The PDK used here is ASAP7 with modified .lib files: the timing, capacitance and power values were changed, while the .lef, .gds and wire RC files are unchanged. All results below are for the modified .lib, and differ from what the original PDK gives.

`src/rtl/if_prefetch_queue.sv`:
```
// ----------------------------------------------------------------------------
// if_prefetch_queue
//
// Instruction prefetch queue sitting between the instruction cache and the
// fetch stage. It walks the PC forward one word at a time, keeps at most one
// icache request outstanding, and buffers up to DEPTH returned instructions
// together with their PCs. The head entry is offered to fetch over a
// valid/ready handshake. A redirect flushes everything, kills any in-flight
// icache request and restarts fetching at the new PC; a misaligned restart PC
// produces a single exception entry and halts fetching until the next
// redirect.
//
// Ports:
//   clk            clock
//   rst            synchronous active-high reset
//   ic_req_o       icache request (held with ic_addr_o until ic_ack_i)
//   ic_addr_o      icache request address (current fetch PC)
//   ic_kill_o      abort the in-flight icache request
//   ic_ack_i       icache response valid, completes the current request
//   ic_rdata_i     icache response instruction
//   redirect_i     flush and restart at redirect_pc_i
//   redirect_pc_i  restart PC
//   deq_valid_o    head entry valid
//   deq_ready_i    fetch consumes the head entry
//   deq_instr_o    head instruction (NOP for an exception entry)
//   deq_pc_o       head PC
//   deq_misalign_o head is a misaligned-PC exception entry
//   count_o        current occupancy
// ----------------------------------------------------------------------------
module if_prefetch_queue #(
    parameter int unsigned            DEPTH    = 4,
    parameter int unsigned            XLEN     = 32,
    parameter logic [XLEN-1:0]        PC_RESET = 32'h8000_0000
) (
    input  logic                      clk,
    input  logic                      rst,
    output logic                      ic_req_o,
    output logic [XLEN-1:0]           ic_addr_o,
    output logic                      ic_kill_o,
    input  logic                      ic_ack_i,
    input  logic [31:0]               ic_rdata_i,
    input  logic                      redirect_i,
    input  logic [XLEN-1:0]           redirect_pc_i,
    output logic                      deq_valid_o,
    input  logic                      deq_ready_i,
    output logic [31:0]               deq_instr_o,
    output logic [XLEN-1:0]           deq_pc_o,
    output logic                      deq_misalign_o,
    output logic [$clog2(DEPTH):0]    count_o
);

    localparam int unsigned PW = $clog2(DEPTH);
    localparam int unsigned CW = PW + 1;
    localparam logic [CW-1:0] DEPTH_C = CW'(DEPTH);
    localparam logic [31:0]   NOP     = 32'h0000_0013;

    typedef enum logic [1:0] {
        S_RUN,
        S_KILL,
        S_HALT
    } state_e;

    typedef struct packed {
        logic [XLEN-1:0] pc;
        logic [31:0]     instr;
        logic            misalign;
    } entry_t;

    state_e          state_q, state_d;
    logic [XLEN-1:0] fetch_pc_q, fetch_pc_d;
    logic [CW-1:0]   count_q, count_d;
    logic [PW-1:0]   wr_ptr_q, wr_ptr_d;
    logic [PW-1:0]   rd_ptr_q, rd_ptr_d;
    // Low for the first cycle after reset so the icache sees the request drop.
    logic            req_en_q;
    entry_t          mem_q [DEPTH];

    logic req_raw;
    logic push;
    logic pop;
    logic redir_misalign;

    // Request that would be presented absent a redirect. A request, once
    // raised, stays up until ack because count cannot grow without an ack.
    assign req_raw        = (state_q == S_RUN) & req_en_q & (count_q < DEPTH_C);
    assign ic_req_o       = req_raw & ~redirect_i;
    assign ic_addr_o      = fetch_pc_q;
    assign ic_kill_o      = redirect_i & req_raw;

    assign push           = ic_req_o & ic_ack_i;
    assign pop            = deq_valid_o & deq_ready_i & ~redirect_i;
    assign redir_misalign = redirect_i & (redirect_pc_i[1:0] != 2'b00);

    assign deq_valid_o    = (count_q != '0);
    assign deq_pc_o       = mem_q[rd_ptr_q].pc;
    assign deq_instr_o    = mem_q[rd_ptr_q].instr;
    assign deq_misalign_o = mem_q[rd_ptr_q].misalign;
    assign count_o        = count_q;

    // NOTE: every variable gets a default first so no path leaves it
    // unassigned and no latch is inferred.
    always_comb begin
        state_d    = state_q;
        fetch_pc_d = fetch_pc_q;
        count_d    = count_q;
        wr_ptr_d   = wr_ptr_q;
        rd_ptr_d   = rd_ptr_q;

        if (redirect_i) begin
            // Redirect wins over any push/pop in the same cycle.
            fetch_pc_d = redirect_pc_i;
            rd_ptr_d   = '0;
            if (redir_misalign) begin
                // The exception entry lands in slot 0.
                count_d  = CW'(1);
                wr_ptr_d = PW'(1);
                state_d  = S_HALT;
            end else begin
                count_d  = '0;
                wr_ptr_d = '0;
                state_d  = S_KILL;
            end
        end else begin
            if (state_q == S_KILL) begin
                state_d = S_RUN;
            end
            if (push) begin
                wr_ptr_d   = wr_ptr_q + PW'(1);
                fetch_pc_d = fetch_pc_q + XLEN'(4);
            end
            if (pop) begin
                rd_ptr_d = rd_ptr_q + PW'(1);
            end
            case ({push, pop})
                2'b10:   count_d = count_q + CW'(1);
                2'b01:   count_d = count_q - CW'(1);
                default: count_d = count_q;
            endcase
        end
    end

    // NOTE: sequential state uses non-blocking assignments so every register
    // samples the pre-edge values regardless of statement order.
    always_ff @(posedge clk) begin
        if (rst) begin
            state_q    <= S_RUN;
            fetch_pc_q <= PC_RESET;
            count_q    <= '0;
            wr_ptr_q   <= '0;
            rd_ptr_q   <= '0;
            req_en_q   <= 1'b0;
        end else begin
            state_q    <= state_d;
            fetch_pc_q <= fetch_pc_d;
            count_q    <= count_d;
            wr_ptr_q   <= wr_ptr_d;
            rd_ptr_q   <= rd_ptr_d;
            req_en_q   <= 1'b1;
        end
    end

    // NOTE: the entry storage has no reset; count_q alone decides which
    // entries are meaningful, so clearing the array would only cost logic.
    always_ff @(posedge clk) begin
        if (redir_misalign) begin
            mem_q[0] <= '{pc: redirect_pc_i, instr: NOP, misalign: 1'b1};
        end else if (push) begin
            mem_q[wr_ptr_q] <= '{pc: fetch_pc_q, instr: ic_rdata_i, misalign: 1'b0};
        end
    end

endmodule

```
`config.mk`:
```
export PLATFORM = asap7
export DESIGN_NAME = if_prefetch_queue
export DESIGN_NICKNAME = d
export VERILOG_FILES = /design/src/rtl/if_prefetch_queue.sv
export SDC_FILE = /design/constraint.sdc
export NUM_CORES = 1
export LEC_CHECK = 0
export ABC_AREA = 1
export ABC_CLOCK_PERIOD_IN_PS = 379
export BC_NLDM_LIB_FILES = /design/modified/asap7sc7p5t_AO_RVT_FF_nldm_211120.lib /design/modified/asap7sc7p5t_INVBUF_RVT_FF_nldm_220122.lib /design/modified/asap7sc7p5t_OA_RVT_FF_nldm_211120.lib /design/modified/asap7sc7p5t_SIMPLE_RVT_FF_nldm_211120.lib /design/modified/asap7sc7p5t_SEQ_RVT_FF_nldm_220123.lib
export BUFFER_PORTS_ARGS = -buffer_cell BUFx4_ASAP7_75t_R
export CAP_MARGIN = 40
export CELL_PAD_IN_SITES_DETAIL_PLACEMENT = 2
export CELL_PAD_IN_SITES_GLOBAL_PLACEMENT = 2
export CORE_MARGIN = 1
export CORE_UTILIZATION = 42
export CORNER = BC
export DETAILED_ROUTE_END_ITERATION = 10
export GPL_ROUTABILITY_DRIVEN = 0
export GPL_TIMING_DRIVEN = 0
export MAX_ROUTING_LAYER = M5
export PLACE_DENSITY = 0.88
export RECOVER_POWER = 100
export SETUP_SLACK_MARGIN = 15.0
export SLEW_MARGIN = 20
export SYNTH_ARGS = -nofsm -noshare
export SYNTH_HDL_FRONTEND = slang
export SYNTH_SLANG_ARGS = --single-unit
```
`constraint.sdc`:
```
# times in ps, capacitances in fF
create_clock -name clk -period 379 [get_ports clk]
set_input_delay 18.95 -clock clk [delete_from_list [all_inputs] [get_ports clk]]
set_output_delay 18.95 -clock clk [all_outputs]
set_load 3 [all_outputs]
```
`asap7_excerpts/config.mk`:
```
# Excerpt of asap7/config.mk
# The design's config.mk overrides what is set with ?=.
export DONT_USE_CELLS          = *x1p*_ASAP7* *xp*_ASAP7*
export DONT_USE_CELLS          += SDF* ICG*
export IO_PLACER_H             ?= M4
export IO_PLACER_V             ?= M5
export MIN_ROUTING_LAYER       ?= M2
export MIN_CLK_ROUTING_LAYER   ?= M4
export MAX_ROUTING_LAYER       ?= M7
```
`asap7_excerpts/tech.lef`:
```
# Excerpt of asap7/lef/asap7_tech_1x_201209.lef
LAYER M1
  TYPE ROUTING ;
  DIRECTION VERTICAL ;
  PITCH 0.036 ;
  WIDTH 0.018 ;
END M1
LAYER M2
  TYPE ROUTING ;
  DIRECTION HORIZONTAL ;
  WIDTH 0.018 ;
  PITCH 0.045 0.036 ;
END M2
LAYER M3
  TYPE ROUTING ;
  DIRECTION VERTICAL ;
  PITCH 0.036 ;
  WIDTH 0.018 ;
END M3
LAYER M4
  TYPE ROUTING ;
  DIRECTION HORIZONTAL ;
  PITCH 0.048 ;
  WIDTH 0.024 ;
END M4
LAYER M5
  TYPE ROUTING ;
  DIRECTION VERTICAL ;
  PITCH 0.048 ;
  WIDTH 0.024 ;
END M5
LAYER M6
  TYPE ROUTING ;
  DIRECTION HORIZONTAL ;
  PITCH 0.064 ;
  WIDTH 0.032 ;
END M6
LAYER M7
  TYPE ROUTING ;
  DIRECTION VERTICAL ;
  PITCH 0.064 ;
  WIDTH 0.032 ;
  TYPE ROUTING ;
  DIRECTION VERTICAL ;
END M7
# Excerpt of asap7/lef/asap7sc7p5t_28_R_1x_220121a.lef
SITE asap7sc7p5t
  CLASS CORE ;
  SIZE 0.054 BY 0.270 ;
END asap7sc7p5t
```
`asap7_excerpts/setRC.tcl`:
```
# Excerpt of asap7/setRC.tcl
# kohm/um and fF/um, for estimates until the routed wires are extracted.
set_layer_rc -layer M2 -resistance 4.62311E-02 -capacitance 1.84542E-01
set_layer_rc -layer M3 -resistance 3.63251E-02 -capacitance 1.53955E-01
set_layer_rc -layer M4 -resistance 2.03083E-02 -capacitance 1.89434E-01
set_layer_rc -layer M5 -resistance 1.93005E-02 -capacitance 1.71593E-01
set_layer_rc -layer M6 -resistance 1.18619E-02 -capacitance 1.76146E-01
set_layer_rc -layer M7 -resistance 1.25311E-02 -capacitance 1.47030E-01
set_wire_rc -signal -resistance 3.23151E-02 -capacitance 1.73323E-01
set_wire_rc -clock -resistance 5.13971E-02 -capacitance 1.44549E-01
```
`asap7_excerpts/modified/cells.lib`:
```
/* modified .lib (not the original values) */
/* Excerpt of the modified library that the flow read. Cells: for some kinds of gate, the type with
   the most total area after synthesis of run 1. It also covers part of the worst setup path after
   synthesis of run 1. Some of that path's arcs have their delay table, with only the index points
   near the path's slews and loads. The other tables are samples, cut to their first index points.
   Units and nominal conditions, the same in each file, are given once. Other cells, attributes and
   tables are omitted. */
/* /design/modified/asap7sc7p5t_AO_RVT_FF_nldm_211120.lib (modified) */
library (asap7sc7p5t_AO_RVT_FF_nldm_211120) {
  delay_model : table_lookup;
  capacitive_load_unit (1,ff);
  leakage_power_unit : "1pW";
  time_unit : "1ps";
  voltage_unit : "1V";
  input_threshold_pct_fall : 50;
  input_threshold_pct_rise : 50;
  nom_voltage : 0.77;
  output_threshold_pct_fall : 50;
  output_threshold_pct_rise : 50;
  slew_lower_threshold_pct_fall : 10;
  slew_lower_threshold_pct_rise : 10;
  slew_upper_threshold_pct_fall : 90;
  slew_upper_threshold_pct_rise : 90;
  lu_table_template (delay_template_7x7_x1) {
    variable_1 : input_net_transition;
    variable_2 : total_output_net_capacitance;
  }
  power_lut_template (power_template_7x7_x1) {
    variable_1 : input_transition_time;
    variable_2 : total_output_net_capacitance;
  }
  cell (AO21x1_ASAP7_75t_R) {
    area : 0.08748;
    leakage_power () {
      value : 87.7562;
    }
    pin (Y) {
      direction : output;
      function : "(A1 * A2) + (B)";
      timing () {
        related_pin : "A1";
        timing_sense : positive_unate;
        timing_type : combinational;
        cell_rise (delay_template_7x7_x1) {
          index_1 ("5, 10");
          index_2 ("0.72, 1.44, 2.88");
          values ( \
            "10.3366, 12.2435, 15.659", \
            "11.0726, 12.9826, 16.3936" \
          );
        }
      }
      internal_power () {
        related_pin : "B";
        when : "(!A1 * !A2)";
        rise_power (power_template_7x7_x1) {
          index_1 ("5, 10, 20");
          index_2 ("0.72, 1.44");
          values ( \
            "0.104633, 0.109555", \
            "0.0996089, 0.103659", \
            "0.0966672, 0.100339" \
          );
        }
      }
    }
    pin (A1) {
      direction : input;
      capacitance : 0.607608;
    }
    pin (A2) {
      direction : input;
      capacitance : 0.62149;
    }
    pin (B) {
      direction : input;
      capacitance : 0.621774;
    }
  }
}
/* /design/modified/asap7sc7p5t_INVBUF_RVT_FF_nldm_220122.lib (modified) */
library (asap7sc7p5t_INVBUF_RVT_FF_nldm_211120) {
  lu_table_template (delay_template_7x7_x1) {
    variable_1 : input_net_transition;
    variable_2 : total_output_net_capacitance;
  }
  cell (BUFx2_ASAP7_75t_R) {
    area : 0.0729;
    leakage_power () {
      value : 53.0569;
    }
    pin (Y) {
      direction : output;
      function : "A";
      timing () {
        related_pin : "A";
        timing_sense : positive_unate;
        timing_type : combinational;
        cell_rise (delay_template_7x7_x1) {
          index_1 ("10, 20, 40, 80");
          index_2 ("2.88, 5.76, 11.52, 23.04");
          values ( \
            "13.846, 17.252, 23.6916, 36.3497", \
            "16.1022, 19.4995, 25.9382, 38.6053", \
            "19.2427, 22.6513, 29.1514, 41.824", \
            "23.3242, 26.8125, 33.2645, 46.0142" \
          );
        }
      }
    }
    pin (A) {
      direction : input;
      capacitance : 0.646287;
    }
  }
  cell (INVx1_ASAP7_75t_R) {
    area : 0.04374;
    leakage_power () {
      value : 38.4871;
    }
    pin (Y) {
      direction : output;
      function : "!A";
      timing () {
        related_pin : "A";
        timing_sense : negative_unate;
        timing_type : combinational;
        cell_rise (delay_template_7x7_x1) {
          index_1 ("5, 10");
          index_2 ("0.72, 1.44");
          values ( \
            "7.67061, 10.5873", \
            "9.85347, 13.0709" \
          );
        }
      }
    }
    pin (A) {
      direction : input;
      capacitance : 0.656367;
    }
  }
}
/* /design/modified/asap7sc7p5t_OA_RVT_FF_nldm_211120.lib (modified) */
library (asap7sc7p5t_OA_RVT_FF_nldm_211120) {
  lu_table_template (delay_template_7x7_x1) {
    variable_1 : input_net_transition;
    variable_2 : total_output_net_capacitance;
  }
  cell (OA21x2_ASAP7_75t_R) {
    area : 0.10206;
    leakage_power () {
      value : 134.968;
    }
    pin (Y) {
      direction : output;
      function : "(A1 * B) + (A2 * B)";
      timing () {
        related_pin : "A1";
        timing_sense : positive_unate;
        timing_type : combinational;
        cell_rise (delay_template_7x7_x1) {
          index_1 ("10, 20, 40");
          index_2 ("1.44, 2.88");
          values ( \
            "16.3919, 18.818", \
            "19.0775, 21.4786", \
            "23.0138, 25.475" \
          );
        }
      }
    }
    pin (A1) {
      direction : input;
      capacitance : 0.587439;
    }
    pin (A2) {
      direction : input;
      capacitance : 0.616065;
    }
    pin (B) {
      direction : input;
      capacitance : 0.604505;
    }
  }
}
/* /design/modified/asap7sc7p5t_SIMPLE_RVT_FF_nldm_211120.lib (modified) */
library (asap7sc7p5t_SIMPLE_RVT_FF_nldm_250407) {
  lu_table_template (delay_template_7x7) {
    variable_1 : input_net_transition;
    variable_2 : total_output_net_capacitance;
  }
  power_lut_template (power_template_7x7) {
    variable_1 : input_transition_time;
    variable_2 : total_output_net_capacitance;
  }
  cell (AND3x1_ASAP7_75t_R) {
    area : 0.08748;
    cell_leakage_power : 42.5583;
    leakage_power () {
      value : 42.5583;
    }
    pin (Y) {
      direction : output;
      function : "(A * B * C)";
      timing () {
        related_pin : "A";
        timing_sense : positive_unate;
        timing_type : combinational;
        cell_rise (delay_template_7x7) {
          index_1 ("5, 10");
          index_2 ("0.72, 1.44, 2.88");
          values ( \
            "20.2033, 23.4869, 29.0938", \
            "21.814, 25.0793, 30.6775" \
          );
        }
      }
    }
    pin (A) {
      direction : input;
      capacitance : 0.731721;
    }
    pin (B) {
      direction : input;
      capacitance : 0.685941;
    }
    pin (C) {
      direction : input;
      capacitance : 0.722867;
    }
  }
  cell (NAND2x1_ASAP7_75t_R) {
    area : 0.08748;
    cell_leakage_power : 56.9578;
    leakage_power () {
      value : 56.9578;
    }
    pin (Y) {
      direction : output;
      function : "(!A) + (!B)";
      timing () {
        related_pin : "B";
        timing_sense : negative_unate;
        timing_type : combinational;
        cell_rise (delay_template_7x7) {
          index_1 ("5, 10, 20, 40");
          index_2 ("0.72, 1.44");
          values ( \
            "5.85583, 7.81336", \
            "7.33564, 9.32141", \
            "9.44343, 12.0696", \
            "12.5299, 15.9706" \
          );
        }
      }
      internal_power () {
        related_pin : "B";
        rise_power (power_template_7x7) {
          index_1 ("5, 10");
          index_2 ("0.72, 1.44");
          values ( \
            "0.284891, 0.311478", \
            "0.259838, 0.282905" \
          );
        }
      }
    }
    pin (A) {
      direction : input;
      capacitance : 0.992662;
    }
    pin (B) {
      direction : input;
      capacitance : 0.994106;
    }
  }
  cell (NOR2x1_ASAP7_75t_R) {
    area : 0.08748;
    cell_leakage_power : 49.5427;
    leakage_power () {
      value : 49.5427;
    }
    pin (Y) {
      direction : output;
      function : "(!A * !B)";
    }
    pin (A) {
      direction : input;
      capacitance : 1.34001;
    }
    pin (B) {
      direction : input;
      capacitance : 1.35815;
    }
  }
  cell (NOR2x2_ASAP7_75t_R) {
    area : 0.1458;
    pin (Y) {
      direction : output;
      function : "(!A * !B)";
      timing () {
        related_pin : "B";
        timing_sense : negative_unate;
        timing_type : combinational;
        cell_fall (delay_template_7x7) {
          index_1 ("20, 40");
          index_2 ("1.44, 2.88, 5.76");
          values ( \
            "7.50539, 9.70452, 13.2273", \
            "9.4474, 12.3061, 16.9116" \
          );
        }
      }
    }
    pin (A) {
      direction : input;
      capacitance : 2.59322;
    }
    pin (B) {
      direction : input;
      capacitance : 2.73869;
    }
  }
  cell (NOR3x2_ASAP7_75t_R) {
    area : 0.2916;
    pin (Y) {
      direction : output;
      function : "(!A * !B * !C)";
      timing () {
        related_pin : "C";
        timing_sense : negative_unate;
        timing_type : combinational;
        cell_fall (delay_template_7x7) {
          index_1 ("20, 40");
          index_2 ("2.88, 5.76, 11.52, 23.04");
          values ( \
            "13.5189, 16.6297, 22.5513, 34.0828", \
            "17.6071, 21.4426, 27.9189, 39.5285" \
          );
        }
      }
    }
    pin (A) {
      direction : input;
      capacitance : 3.56758;
    }
    pin (B) {
      direction : input;
      capacitance : 3.48759;
    }
    pin (C) {
      direction : input;
      capacitance : 3.23721;
    }
  }
  cell (OR2x2_ASAP7_75t_R) {
    area : 0.08748;
    cell_leakage_power : 110.003;
    leakage_power () {
      value : 110.003;
    }
    pin (Y) {
      direction : output;
      function : "(A) + (B)";
      timing () {
        related_pin : "A";
        timing_sense : positive_unate;
        timing_type : combinational;
        cell_rise (delay_template_7x7) {
          index_1 ("5, 10");
          index_2 ("1.44, 2.88");
          values ( \
            "18.9973, 22.1299", \
            "21.0731, 24.1975" \
          );
        }
      }
    }
    pin (A) {
      direction : input;
      capacitance : 0.585601;
    }
    pin (B) {
      direction : input;
      capacitance : 0.583483;
    }
  }
  cell (XOR2x2_ASAP7_75t_R) {
    area : 0.16038;
    cell_leakage_power : 127.753;
    leakage_power () {
      value : 127.753;
    }
    pin (Y) {
      direction : output;
      function : "(A * !B) + (!A * B)";
      timing () {
        related_pin : "A";
        timing_sense : non_unate;
        timing_type : combinational;
        cell_rise (delay_template_7x7) {
          index_1 ("5, 10");
          index_2 ("1.44, 2.88");
          values ( \
            "32.8593, 36.5368", \
            "34.9465, 38.6299" \
          );
        }
      }
    }
    pin (A) {
      direction : input;
      capacitance : 1.28462;
    }
    pin (B) {
      direction : input;
      capacitance : 1.39544;
    }
  }
}
/* /design/modified/asap7sc7p5t_SEQ_RVT_FF_nldm_220123.lib (modified) */
library (asap7sc7p5t_SEQ_RVT_FF_nldm_220123) {
  lu_table_template (delay_template_7x7) {
    variable_1 : input_net_transition;
    variable_2 : total_output_net_capacitance;
  }
  power_lut_template (passive_power_template_7x1) {
    variable_1 : input_transition_time;
  }
  cell (DFFHQNx1_ASAP7_75t_R) {
    area : 0.2916;
    leakage_power () {
      value : 177.824;
    }
    pin (QN) {
      direction : output;
      function : "IQN";
      timing () {
        related_pin : "CLK";
        timing_sense : non_unate;
        timing_type : rising_edge;
        cell_fall (delay_template_7x7) {
          index_1 ("5, 10");
          index_2 ("1.44, 2.88, 5.76");
          values ( \
            "30.0628, 34.915, 42.3574", \
            "31.3464, 36.1998, 43.6414" \
          );
        }
      }
    }
    pin (CLK) {
      direction : input;
      capacitance : 0.495909;
      internal_power () {
        when : "(!D * !QN)";
        fall_power (passive_power_template_7x1) {
          index_1 ("5, 10");
          values ( \
            "1.06571, 1.05711" \
          );
        }
      }
    }
    pin (D) {
      direction : input;
      capacitance : 0.590282;
    }
    ff (IQN,IQNN) {
      clocked_on : "CLK";
      next_state : "!D";
    }
  }
}
```
Results with the modified .lib:
# The excerpt's cells in the synthesized netlist of run 1
# synth_cell_usage
cell_type,count,area_um2
DFFHQNx1,304,88.646
AO21x1,405,35.429
NAND2x1,247,21.608
NOR2x1,190,16.621
OA21x2,150,15.309
BUFx2,104,7.582
INVx1,62,2.712
AND3x1,5,0.437
NOR2x2,3,0.437
XOR2x2,2,0.321
NOR3x2,1,0.292
OR2x2,3,0.262
other types (19),197,23.503
total,1673,213.160

# Slew, load and delay along the worst setup path after synthesis of run 1
# Ideal clock, no wire load.
# synth_path_start
kind,register to register
launch_clk_at_ps,0.0
# synth_path_arcs
cell_type,pins,edge_in_out,in_slew_ps,load_fF,arc_delay_ps
DFFHQNx1,CLK to QN,rise to fall,0.0,5.28,39.8
NAND2x2,A to Y,fall to rise,30.2,5.06,19.5
NOR3x2,C to Y,rise to fall,23.3,6.45,18.1
NAND2x2,B to Y,fall to rise,22.8,7.77,19.7
NOR2x2,B to Y,rise to fall,27.6,4.12,12.4
NAND2x1,B to Y,fall to rise,17.6,1.29,10.9
BUFx2,A to Y,rise to rise,17.0,9.23,22.7
BUFx2,A to Y,rise to rise,25.1,6.12,20.7
OA21x2,A1 to Y,rise to rise,17.7,0.59,17.0
# synth_path_end
arrival_time_ps,180.9
required_time_ps,366.4
slack_ps,185.5

Results with the modified .lib:
==> flow_metrics.py, run 1 <==
metrics = {
    "drt": {
        "ant_nets": 0,
        "drt_iter0_drc": 188,
        "viasPerCell": 7.54,
        "post_drt_wl_per_cell_um": 2.90,
        "drt_first_pass_iters": 4,
        "drc": 0,
        "via_count": 16617,
        "routed_wl_mm": 6.40,
    },
    "grt": {
        "gr-usage-m3": 0.289,
        "grt_pass1_vias": 16621,
        "grtUsagem2": 0.279,
        "grt_start_max_net_pins": 27,
        "track_usage": 0.164,
        "grt_overflow": 0,
        "grt_busiest_layer": "M3",
        "m4_usage": 0.0194,
        "grt_pass1_wl_mm": 9.68,
    },
    "critical_path": {
        "crit_chain": "NAND2x1, NOR3x2, NAND2x1, OAI21x1, BUFx2, INVx1, BUFx2, BUFx2, AOI21x1",
        "cp.arrival_ps": 320,
        "max_stage_delay_ps": 43,
        "setup.worst_path.end_class": "register",
        "path_class": "reg2reg",
        "crit_family": "buffers and inverters",
        "worstRegToRegCells": 9,
        "crit_path_start_kind": "register",
        "regToRegEndpoint": "mem_q[0][31]",
        "r2r_start": "count_o[2]",
        "crit_top_cell": "BUFx2",
        "required_ps": 429,
        "slowest_stage": "DFFHQNx1",
        "r2r_slack_ps": 109,
        "crit_buf_inv": 4,
        "critPathMaxFanout": 10,
    },
    "sta": {
        "maxSlewViolCount": 0,
        "slew_headroom": 0.788,
        "finalSetupTns_ps": 0,
        "hold_violations": 0,
        "rsz0062_at_grt": "no",
        "fin_crit_ps": 270,
        "worst_pin_slew_ps": 67.9,
        "finalSetupViolations": 0,
        "finalClockSkew_ps": 6.94,
        "fmax_ghz": 3.70,
        "period_share": 0.713,
    },
    "worst_hold_path": {
        "hold_path_depth": 5,
        "min_path_type": "in2reg",
        "hp-start": "ic_rdata_i[2]",
        "min_to": "mem_q[0][3]",
    },
    "synth": {
        "synthesis.nets": 1742,
        "synth-async-reset-ratio": 0,
        "synth.area.top_cells": "DFFHQNx1, AO21x1, NAND2x1",
        "synthesis.instances": 1673,
        "synthTopCellsByCount": "AO21x1, DFFHQNx1, NAND2x1",
        "synth_largest_area_cell": "DFFHQNx1",
        "avgSynthCellArea_um2": 0.127,
        "ys.flop_type": "DFFHQNx1",
        "ys_ff_latch": 304,
        "yosysWarnings": 1,
        "ys_types": 31,
        "yosysSeqAreaShare": 0.416,
        "synthMostInstantiatedCell": "AO21x1",
        "syn_area_um2": 213,
        "synth_top_area_frac": 0.416,
    },
    "clocking": {
        "cts.path.max_buffers": 3,
        "post-cts-setup-buffers": 0,
        "cts_tree": "done",
        "cts-hold-fix-buffers": 167,
        "cts_root_buffer": "BUFx8",
        "cts_sinks": 304,
        "clk_latency_ps": 56,
        "clkTransAtPathRegs_ps": 18,
        "cts_buffers": 17,
        "htree_levels": 1,
        "cts-resized-gates": 0,
    },
    "floorplanning": {
        "ios": 172,
        "die-width_um": 24.5,
        "placementRows": 83,
        "core_area_um2": 503,
        "start_util": 0.423,
        "die_area_um2": 602,
        "die-height_um": 24.5,
    },
    "finish": {
        "num_antenna_cells": 0,
        "area_delta_synth_final_pct": 19.1,
        "utilization": 0.504,
        "layout-drive-gt1-share": 0.327,
        "fillers": 3314,
        "multiInputGateArea_um2": 111,
        "final-seq-area_um2": 88.6,
        "layout.nets": 2097,
    },
    "flow_run": {
        "cap_viol_max_count": 0,
    },
    "placement": {
        "io_buffers": 169,
        "dp_hpwl_mm": 4.32,
    },
    "power": {
        "p_per_area_nw_per_um2": 14800,
        "vdd_drop_max_mv": 4.86,
        "p_leak_nw": 150,
    },
    "status": {
        "outcome": "finished clean",
    },
}
how the worst max path moves through the flow:
stage,start,endpoint,depth (start not counted),slack (ps)
after floorplan,count_o[2],mem_q[1][54],8,185
after global placement,count_o[2],mem_q[2][38],10,160
after detailed placement,count_o[2],mem_q[2][11],10,158
after CTS,register,deq_pc_o[4],7,115
after global routing,count_o[2],mem_q[0][27],9,100
final,count_o[2],mem_q[0][31],9,109
power by group:
part | switching, mW | internal (mW)
clock | 0.443 | 0.436
combinational | 0.329 | 0.370
sequential | 0.104 | 2.08
layout make-up:
type                    instances  share of cell area
plain buffers                 130              0.0377
clock buffers                  26              0.0264
clock inverters                 3             0.00224
inverters                      67              0.0117
multi-input cells            1172               0.438
flip-flops and latches        304               0.349
well taps                     166              0.0191
repair buffers                336               0.116
flip-flops by register name, summed over array words and instances, names as in the netlist, named ones only:
register and flops:
rd_ptr_q 2, count_o 3, state_q 2, req_en_q 1
wr_ptr_q 2, mem_q 260, ic_addr_o 32
per-layer routing:
| metal | wire length [um] | up-vias |
|---|---|---|
| M5 | 106 | 0 |
| M2 | 2480 | 9484 |
| M4 | 376 | 112 |
| M6 | 0 | 0 |
| M7 | 0 | - |
| M1 | - | 6296 |
| M3 | 3430 | 725 |
cells in the final DEF, fill, tap and decap left out, types with 3 or more instances in the layout:
cell,n
AO21x1,405
DFFHQNx1,304
BUFx2,293
NAND2x1,249
NOR2x1,191
BUFx4,169
OA21x2,150
AOI21x1,91
INVx1,65
OAI21x1,18
AO22x1,17
BUFx16f,14
AOI22x1,11
NAND3x1,9
BUFx8,8
AND3x1,5
AND2x2,4
BUFx3,4
NOR3x1,4
OR2x2,3
OA211x2,3
worst reg2reg max path, stage by stage (launching register included):
cell and delay (ps):
DFFHQNx1 43, NAND2x1 30, NOR3x2 21, NAND2x1 37
OAI21x1 14, BUFx2 21, INVx1 27, BUFx2 30
BUFx2 31, AOI21x1 13
metrics by stage:
step / area, um^2 / hold WS [ps] / setup WS, ps / total power [mW] / instances
2_1_floorplan: 213 / 20.8 / 185 / 2.71 / 1673
3_3_place_gp: 235 / 27.3 / 160 / 2.89 / 2008
3_5_place_dp: 235 / 27.3 / 158 / 2.90 / 2008
4_1_cts: 255 / 0.0849 / 115 / 3.77 / 2204
6_report: 254 / 1.30 / 109 / 3.76 / 2204
5_1_grt: 254 / 1.06 / 100 / 3.83 / 2204
cells by family (layout without fill, tap and decap cells):
family | Yosys count | count (layout) | synth area share
xor gates and xnor gates | 3 | 3 | 0.00226
and+or+nand+nor | 469 | 469 | 0.200
AOI/OAI and AO/OA | 700 | 700 | 0.321
buffers and inverters | 197 | 562 | 0.0614
DFF | 304 | 304 | 0.416
Note: power is estimated with default switching activity, not from simulation.
==> run 2, diff against run 1 <==
ABC_CLOCK_PERIOD_IN_PS = 243   (was 379)
CORE_UTILIZATION = 35   (was 42)
PLACE_DENSITY = 0.79   (was 0.88)
clock period = 243 ps   (was 379 ps; I/O delays follow)
Results with the modified .lib:
==> run 2 against run 1 <==
  * Combinational power rose by 60%
  * Sequential power rose by 56%
  * Register-to-register slack got worse by 94 ps
  * Critical path type unchanged
  * Highest routed layer unchanged
==> flow_metrics.py, run 2 (same netlist as run 1, synthesis figures left out) <==
metrics = {
    "critical_path": {
        "crit_buf_inv": 4,
        "worstRegToRegCells": 10,
        "critPathMaxFanout": 10,
        "path_depth": 10,
        "crit_chain": "INVx2, NAND2x2, NOR3x1, NAND2x2, NOR2x1, NAND2x1, BUFx3, BUFx2, OA21x2, BUFx2",
        "crit_family": "simple AND/OR/NAND/NOR gates",
        "r2r_start": "req_en_q",
        "max_stage_delay_ps": 35,
        "required_ps": 290,
        "slowest_stage": "DFFHQNx1",
        "r2r_slack_ps": 14,
        "path_class": "reg2reg",
        "regToRegEndpoint": "mem_q[3][5]",
        "setup.worst_path.end_class": "register",
        "crit_path_start_kind": "register",
        "cp.arrival_ps": 276,
    },
    "drt": {
        "drt_iter0_drc": 235,
        "drt_first_pass_iters": 4,
        "routed_wl_mm": 6.36,
        "ant_nets": 0,
        "drc": 0,
        "via_count": 16747,
        "viasPerCell": 7.31,
        "post_drt_wl_per_cell_um": 2.77,
    },
    "flow_run": {
        "cap_viol_max_count": 0,
    },
    "floorplanning": {
        "start_util": 0.352,
        "placementRows": 91,
        "die-width_um": 26.7,
        "die-height_um": 26.7,
        "ios": 172,
        "die_area_um2": 712,
        "core_area_um2": 605,
    },
    "grt": {
        "gr-usage-m3": 0.237,
        "track_usage": 0.138,
        "grt_busiest_layer": "M2",
        "grt_overflow": 0,
        "grt_pass1_wl_mm": 9.50,
        "grtUsagem2": 0.241,
        "grt_start_max_net_pins": 27,
        "m4_usage": 0.0183,
        "grt_pass1_vias": 16677,
    },
    "finish": {
        "fillers": 3806,
        "largest_reg_flops": 260,
        "layout-drive-gt1-share": 0.352,
        "most-common-layout-cells": "AO21x1, BUFx2, DFFHQNx1",
        "final-seq-area_um2": 88.7,
        "final_common_cell": "AO21x1",
        "multiInputGateArea_um2": 111,
        "area_delta_synth_final_pct": 22.0,
        "num_antenna_cells": 0,
        "layout.nets": 2169,
        "postLayoutCellArea_um2": 260,
        "largest_register": "mem_q",
    },
    "worst_hold_path": {
        "hold_path_depth": 4,
        "hp-start": "redirect_pc_i[24]",
        "min_path_type": "in2reg",
        "min_to": "mem_q[0][57]",
    },
    "sta": {
        "finalClockSkew_ps": 6.30,
        "hold_violations": 0,
        "rsz0062_at_grt": "no",
        "maxSlewViolCount": 0,
        "fmax_ghz": 4.37,
        "finalSetupViolations": 0,
        "finalSetupTns_ps": 0,
        "period_share": 0.941,
        "worst_pin_slew_ps": 64.0,
        "slew_headroom": 0.800,
        "fin_crit_ps": 229,
    },
    "power": {
        "seq_power_share": 0.586,
        "vdd_drop_max_mv": 6.79,
        "p_clk_frac": 0.220,
        "p_leak_nw": 153,
        "switchingPower_mw": 1.38,
        "swShare": 0.237,
        "comb_power_share": 0.193,
        "p_int_mw": 4.43,
        "p_per_area_nw_per_um2": 22300,
    },
    "clocking": {
        "cts_buffers": 17,
        "clkTransAtPathRegs_ps": 16,
        "cts_sinks": 304,
        "cts_tree": "done",
        "cts_root_buffer": "BUFx8",
        "clk_latency_ps": 56,
        "htree_levels": 1,
        "cts.path.max_buffers": 3,
    },
    "status": {
        "outcome": "finished clean",
    },
    "placement": {
        "io_buffers": 169,
        "dp_hpwl_mm": 4.39,
        "placed_cell_area_um2": 236,
    },
}
==> run 2: cell count changes in the layout (fill, tap and decap cells not counted), moves of 4 or more <==
cell and delta:
BUFx2 +52, BUFx3 +11, BUFx4f +7, BUFx8 -4, INVx4 +4
==> run 2: power groups by stage <==
stage | clock, mW | sequential, mW | combinational, mW
floorplan | 0 | 3.48 | 0.758
global route | 1.34 | 3.42 | 1.17
finish | 1.28 | 3.40 | 1.12
global placement | 0 | 3.49 | 1.02
CTS | 1.29 | 3.41 | 1.12
detailed placement | 0 | 3.49 | 1.03
==> run 2: worst register-to-register path: stages (launching register included) <==
cell	delay [ps]
DFFHQNx1	35
INVx2	12
NAND2x2	11
NOR3x1	20
NAND2x2	25
NOR2x1	21
NAND2x1	18
BUFx3	21
BUFx2	26
OA21x2	19
BUFx2	10
==> run 2: what timing repair did <==
action | 4_1_cts | 5_1_grt
setup endpoints to repair | 63 | 162
setup buffers | 1 | 5
gates resized for setup | 14 | 17
hold endpoints to repair | 292 | 0
hold buffers | 233 | 0
==> run 2: worst max-delay path by stage <==
stage / startpoint / end / slack, ps
after floorplan: count_o[2] / mem_q[1][54] / 49
after global placement: count_o[2] / mem_q[2][10] / 20
after detailed placement: count_o[2] / mem_q[2][10] / 20
after CTS: register / deq_pc_o[9] / 14
after global routing: req_en_q / mem_q[2][28] / 7
final: req_en_q / mem_q[3][5] / 14
==> run 2: layout make-up <==
class | count | share of cell area
plain buffers | 130 | 0.0392
inverters | 67 | 0.0118
clock buffers | 22 | 0.0216
flip-flops and latches | 304 | 0.341
repair buffers | 408 | 0.134
clock inverters | 6 | 0.00482
multi-input cells | 1172 | 0.428
well taps | 182 | 0.0204
==> run 2: stage by stage <==
step	hold WS [ps]	instances	setup WS [ps]	util	power, mW
5_1_grt	0.731	2291	7.43	0.430	5.93
3_3_place_gp	27.5	2024	20.2	0.390	4.51
2_1_floorplan	14.0	1673	49.5	-	4.23
6_report	0.309	2291	14.3	0.430	5.80
3_5_place_dp	27.7	2024	19.6	0.390	4.52
4_1_cts	0.0582	2286	13.8	0.430	5.83
==> run 2: layer usage <==
metal  up-vias  wire (um)
M7           -          0
M2        9531       2550
M1        6440          -
M4         122        373
M3         654       3310
M5           0        124
M6           0          0
==> run 3, diff against run 2 <==
GPL_ROUTABILITY_DRIVEN = not set   (was 0)
RECOVER_POWER = 50   (was 100)
Results with the modified .lib:
==> run 3 against run 2 <==
  * Sequential cell count is the same
  * Clock-buffer cell count is the same
  * Clock skew grew 0.065 ps
  * Sequential power is essentially flat
  * Critical path type unchanged
  * Register-to-register slack is essentially flat
  * First-iteration DRC count is the same
  * Critical path depth is the same
  * Setup slack gained 0.087 ps
  * Highest routed layer unchanged
  * Routed wire length is essentially flat
  * Cell count is the same
  * Combinational power is essentially flat
==> flow_metrics.py, run 3 (same netlist as run 1, synthesis figures left out) <==
metrics = {
    "status": {
        "outcome": "finished clean",
    },
    "critical_path": {
        "setup.worst_path.end_class": "register",
        "crit_chain": "NOR2x2, NAND2x1, NOR2x2, NAND2x1, NOR2x1, INVx3, NAND2x1, AO21x1, AOI21x1, BUFx2",
        "path_class": "reg2reg",
        "worstRegToRegCells": 10,
        "regToRegEndpoint": "ic_addr_o[17]",
        "r2r_slack_ps": 14,
        "critPathMaxFanout": 6,
        "crit_path_start_kind": "register",
        "r2r_start": "ic_addr_o[3]",
        "max_stage_delay_ps": 48,
        "slowest_stage": "DFFHQNx1",
        "required_ps": 292,
        "cp.arrival_ps": 277,
        "crit_top_cell": "NAND2x1",
    },
    "worst_hold_path": {
        "hold_path_depth": 4,
        "min_to": "mem_q[0][57]",
        "min_path_type": "in2reg",
        "hp-start": "redirect_pc_i[24]",
    },
    "sta": {
        "fin_crit_ps": 229,
        "slew_headroom": 0.799,
        "worst_pin_slew_ps": 64.2,
        "finalSetupViolations": 0,
        "finalClockSkew_ps": 6.37,
        "rsz0062_at_grt": "no",
        "fmax_ghz": 4.37,
        "finalSetupTns_ps": 0,
        "period_share": 0.941,
        "hold_violations": 0,
        "maxSlewViolCount": 0,
    },
    "placement": {
        "gp_congestion": 0.610,
        "dp_hpwl_mm": 4.39,
        "dp.cells": 2024,
        "io_buffers": 169,
        "placed_cell_area_um2": 236,
    },
    "power": {
        "vdd_drop_max_mv": 6.79,
        "p_int_mw": 4.43,
        "swShare": 0.237,
        "p_per_area_nw_per_um2": 22300,
        "totalPowerFinal_mw": 5.81,
        "seq_power_share": 0.586,
        "comb_power_share": 0.193,
        "switchingPower_mw": 1.38,
        "p_leak_nw": 153,
        "p_clk_frac": 0.221,
    },
    "clocking": {
        "htree_levels": 1,
        "clk_latency_ps": 56,
        "cts_buffers": 17,
        "cts_sinks": 304,
        "cts_tree": "done",
        "cts.path.max_buffers": 3,
        "cts_root_buffer": "BUFx8",
        "clkTransAtPathRegs_ps": 16,
    },
    "floorplanning": {
        "die-width_um": 26.7,
        "core_area_um2": 605,
        "die_area_um2": 712,
        "ios": 172,
        "start_util": 0.352,
        "placementRows": 91,
        "die-height_um": 26.7,
    },
    "finish": {
        "final_common_cell": "AO21x1",
        "layout.nets": 2169,
        "num_antenna_cells": 0,
        "largest_reg_flops": 260,
        "most-common-layout-cells": "AO21x1, BUFx2, DFFHQNx1",
        "final_cells": 2291,
        "postLayoutCellArea_um2": 260,
        "area_delta_synth_final_pct": 22.1,
        "largest_register": "mem_q",
        "layout-drive-gt1-share": 0.353,
        "fillers": 3801,
    },
    "grt": {
        "grt_overflow": 0,
        "grt_pass1_wl_mm": 9.50,
        "grtUsagem2": 0.241,
        "grt_busiest_layer": "M2",
        "gr-usage-m3": 0.237,
        "grt_start_max_net_pins": 27,
        "grt_pass1_vias": 16677,
        "m4_usage": 0.0183,
        "track_usage": 0.138,
    },
    "drt": {
        "drt_first_pass_iters": 3,
        "ant_nets": 0,
        "post_drt_wl_per_cell_um": 2.77,
        "viasPerCell": 7.30,
        "drc": 0,
        "drt_iter0_drc": 235,
        "via_count": 16717,
        "routed_wl_mm": 6.36,
    },
    "flow_run": {
        "cap_viol_max_count": 0,
    },
}
-- run 3: cell count changes in the layout (fill, tap and decap cells not counted) --
cell	delta
BUFx2	-7
BUFx3	+7
DFFHQNx1	-1
DFFHQNx2	+1
INVx1	-1
INVx2	+1
-- run 3: worst max path at each step --
stage,startpoint,endpoint,slack [ps],depth (start not counted)
6_report,ic_addr_o[3],ic_addr_o[17],14,10
5_1_grt,req_en_q,mem_q[3][5],8,10
4_1_cts,register,deq_pc_o[9],14,7
3_5_place_dp,count_o[2],mem_q[2][10],20,10
3_3_place_gp,count_o[2],mem_q[2][10],20,10
2_1_floorplan,count_o[2],mem_q[1][54],49,8
-- run 3: per-stage QoR --
step / hold slack (ps) / setup WS (ps) / utilization
final: 0.312 / 14.4 / 0.430
after global routing: 0.731 / 8.28 / 0.430
after CTS: 0.0582 / 13.8 / 0.430
after detailed placement: 27.7 / 19.6 / 0.390
after global placement: 27.5 / 20.2 / 0.390
after floorplan: 14.0 / 49.5 / -
-- run 3: cell type report --
type / count / area [um^2] / area share
timing repair buffer: 408 / 34.7 / 0.134
clock inverter: 6 / 1.25 / 0.00482
sequential: 304 / 88.7 / 0.341
inverter: 67 / 3.08 / 0.0118
clock buffer: 22 / 5.63 / 0.0216
buffer: 130 / 10.3 / 0.0396
multi-input combinational: 1172 / 111 / 0.427
tap: 182 / 5.31 / 0.0204
-- run 3: power groups by stage --
stage	Combinational [mW]	Sequential, mW	Clock [mW]
after floorplan	0.758	3.48	0
after global placement	1.02	3.49	0
after detailed placement	1.03	3.49	0
after CTS	1.12	3.41	1.29
after global routing	1.17	3.42	1.34
final	1.12	3.40	1.28
-- run 3: worst max-delay path: cells and delay by family, from the launching register on --
family                 cells  cell delay (ps)
and+or+nand+nor            6              112
DFF                        1               48
buffers and inverters      2               35
AOI/OAI and AO/OA          2               22
-- run 3: routing by layer --
layer  wire length [um]  vias up
M4                  362      122
M3                 3310      625
M5                  124        0
M7                    0        -
M6                    0        0
M2                 2560     9530
M1                    -     6440
-- run 3: what timing repair did --
item,CTS,global route
gates cloned,0,0
hold buffers,233,0
hold endpoints to repair,292,0
pin swaps,0,0
setup endpoints to repair,63,162
setup buffers,1,5
gates resized for setup,14,17
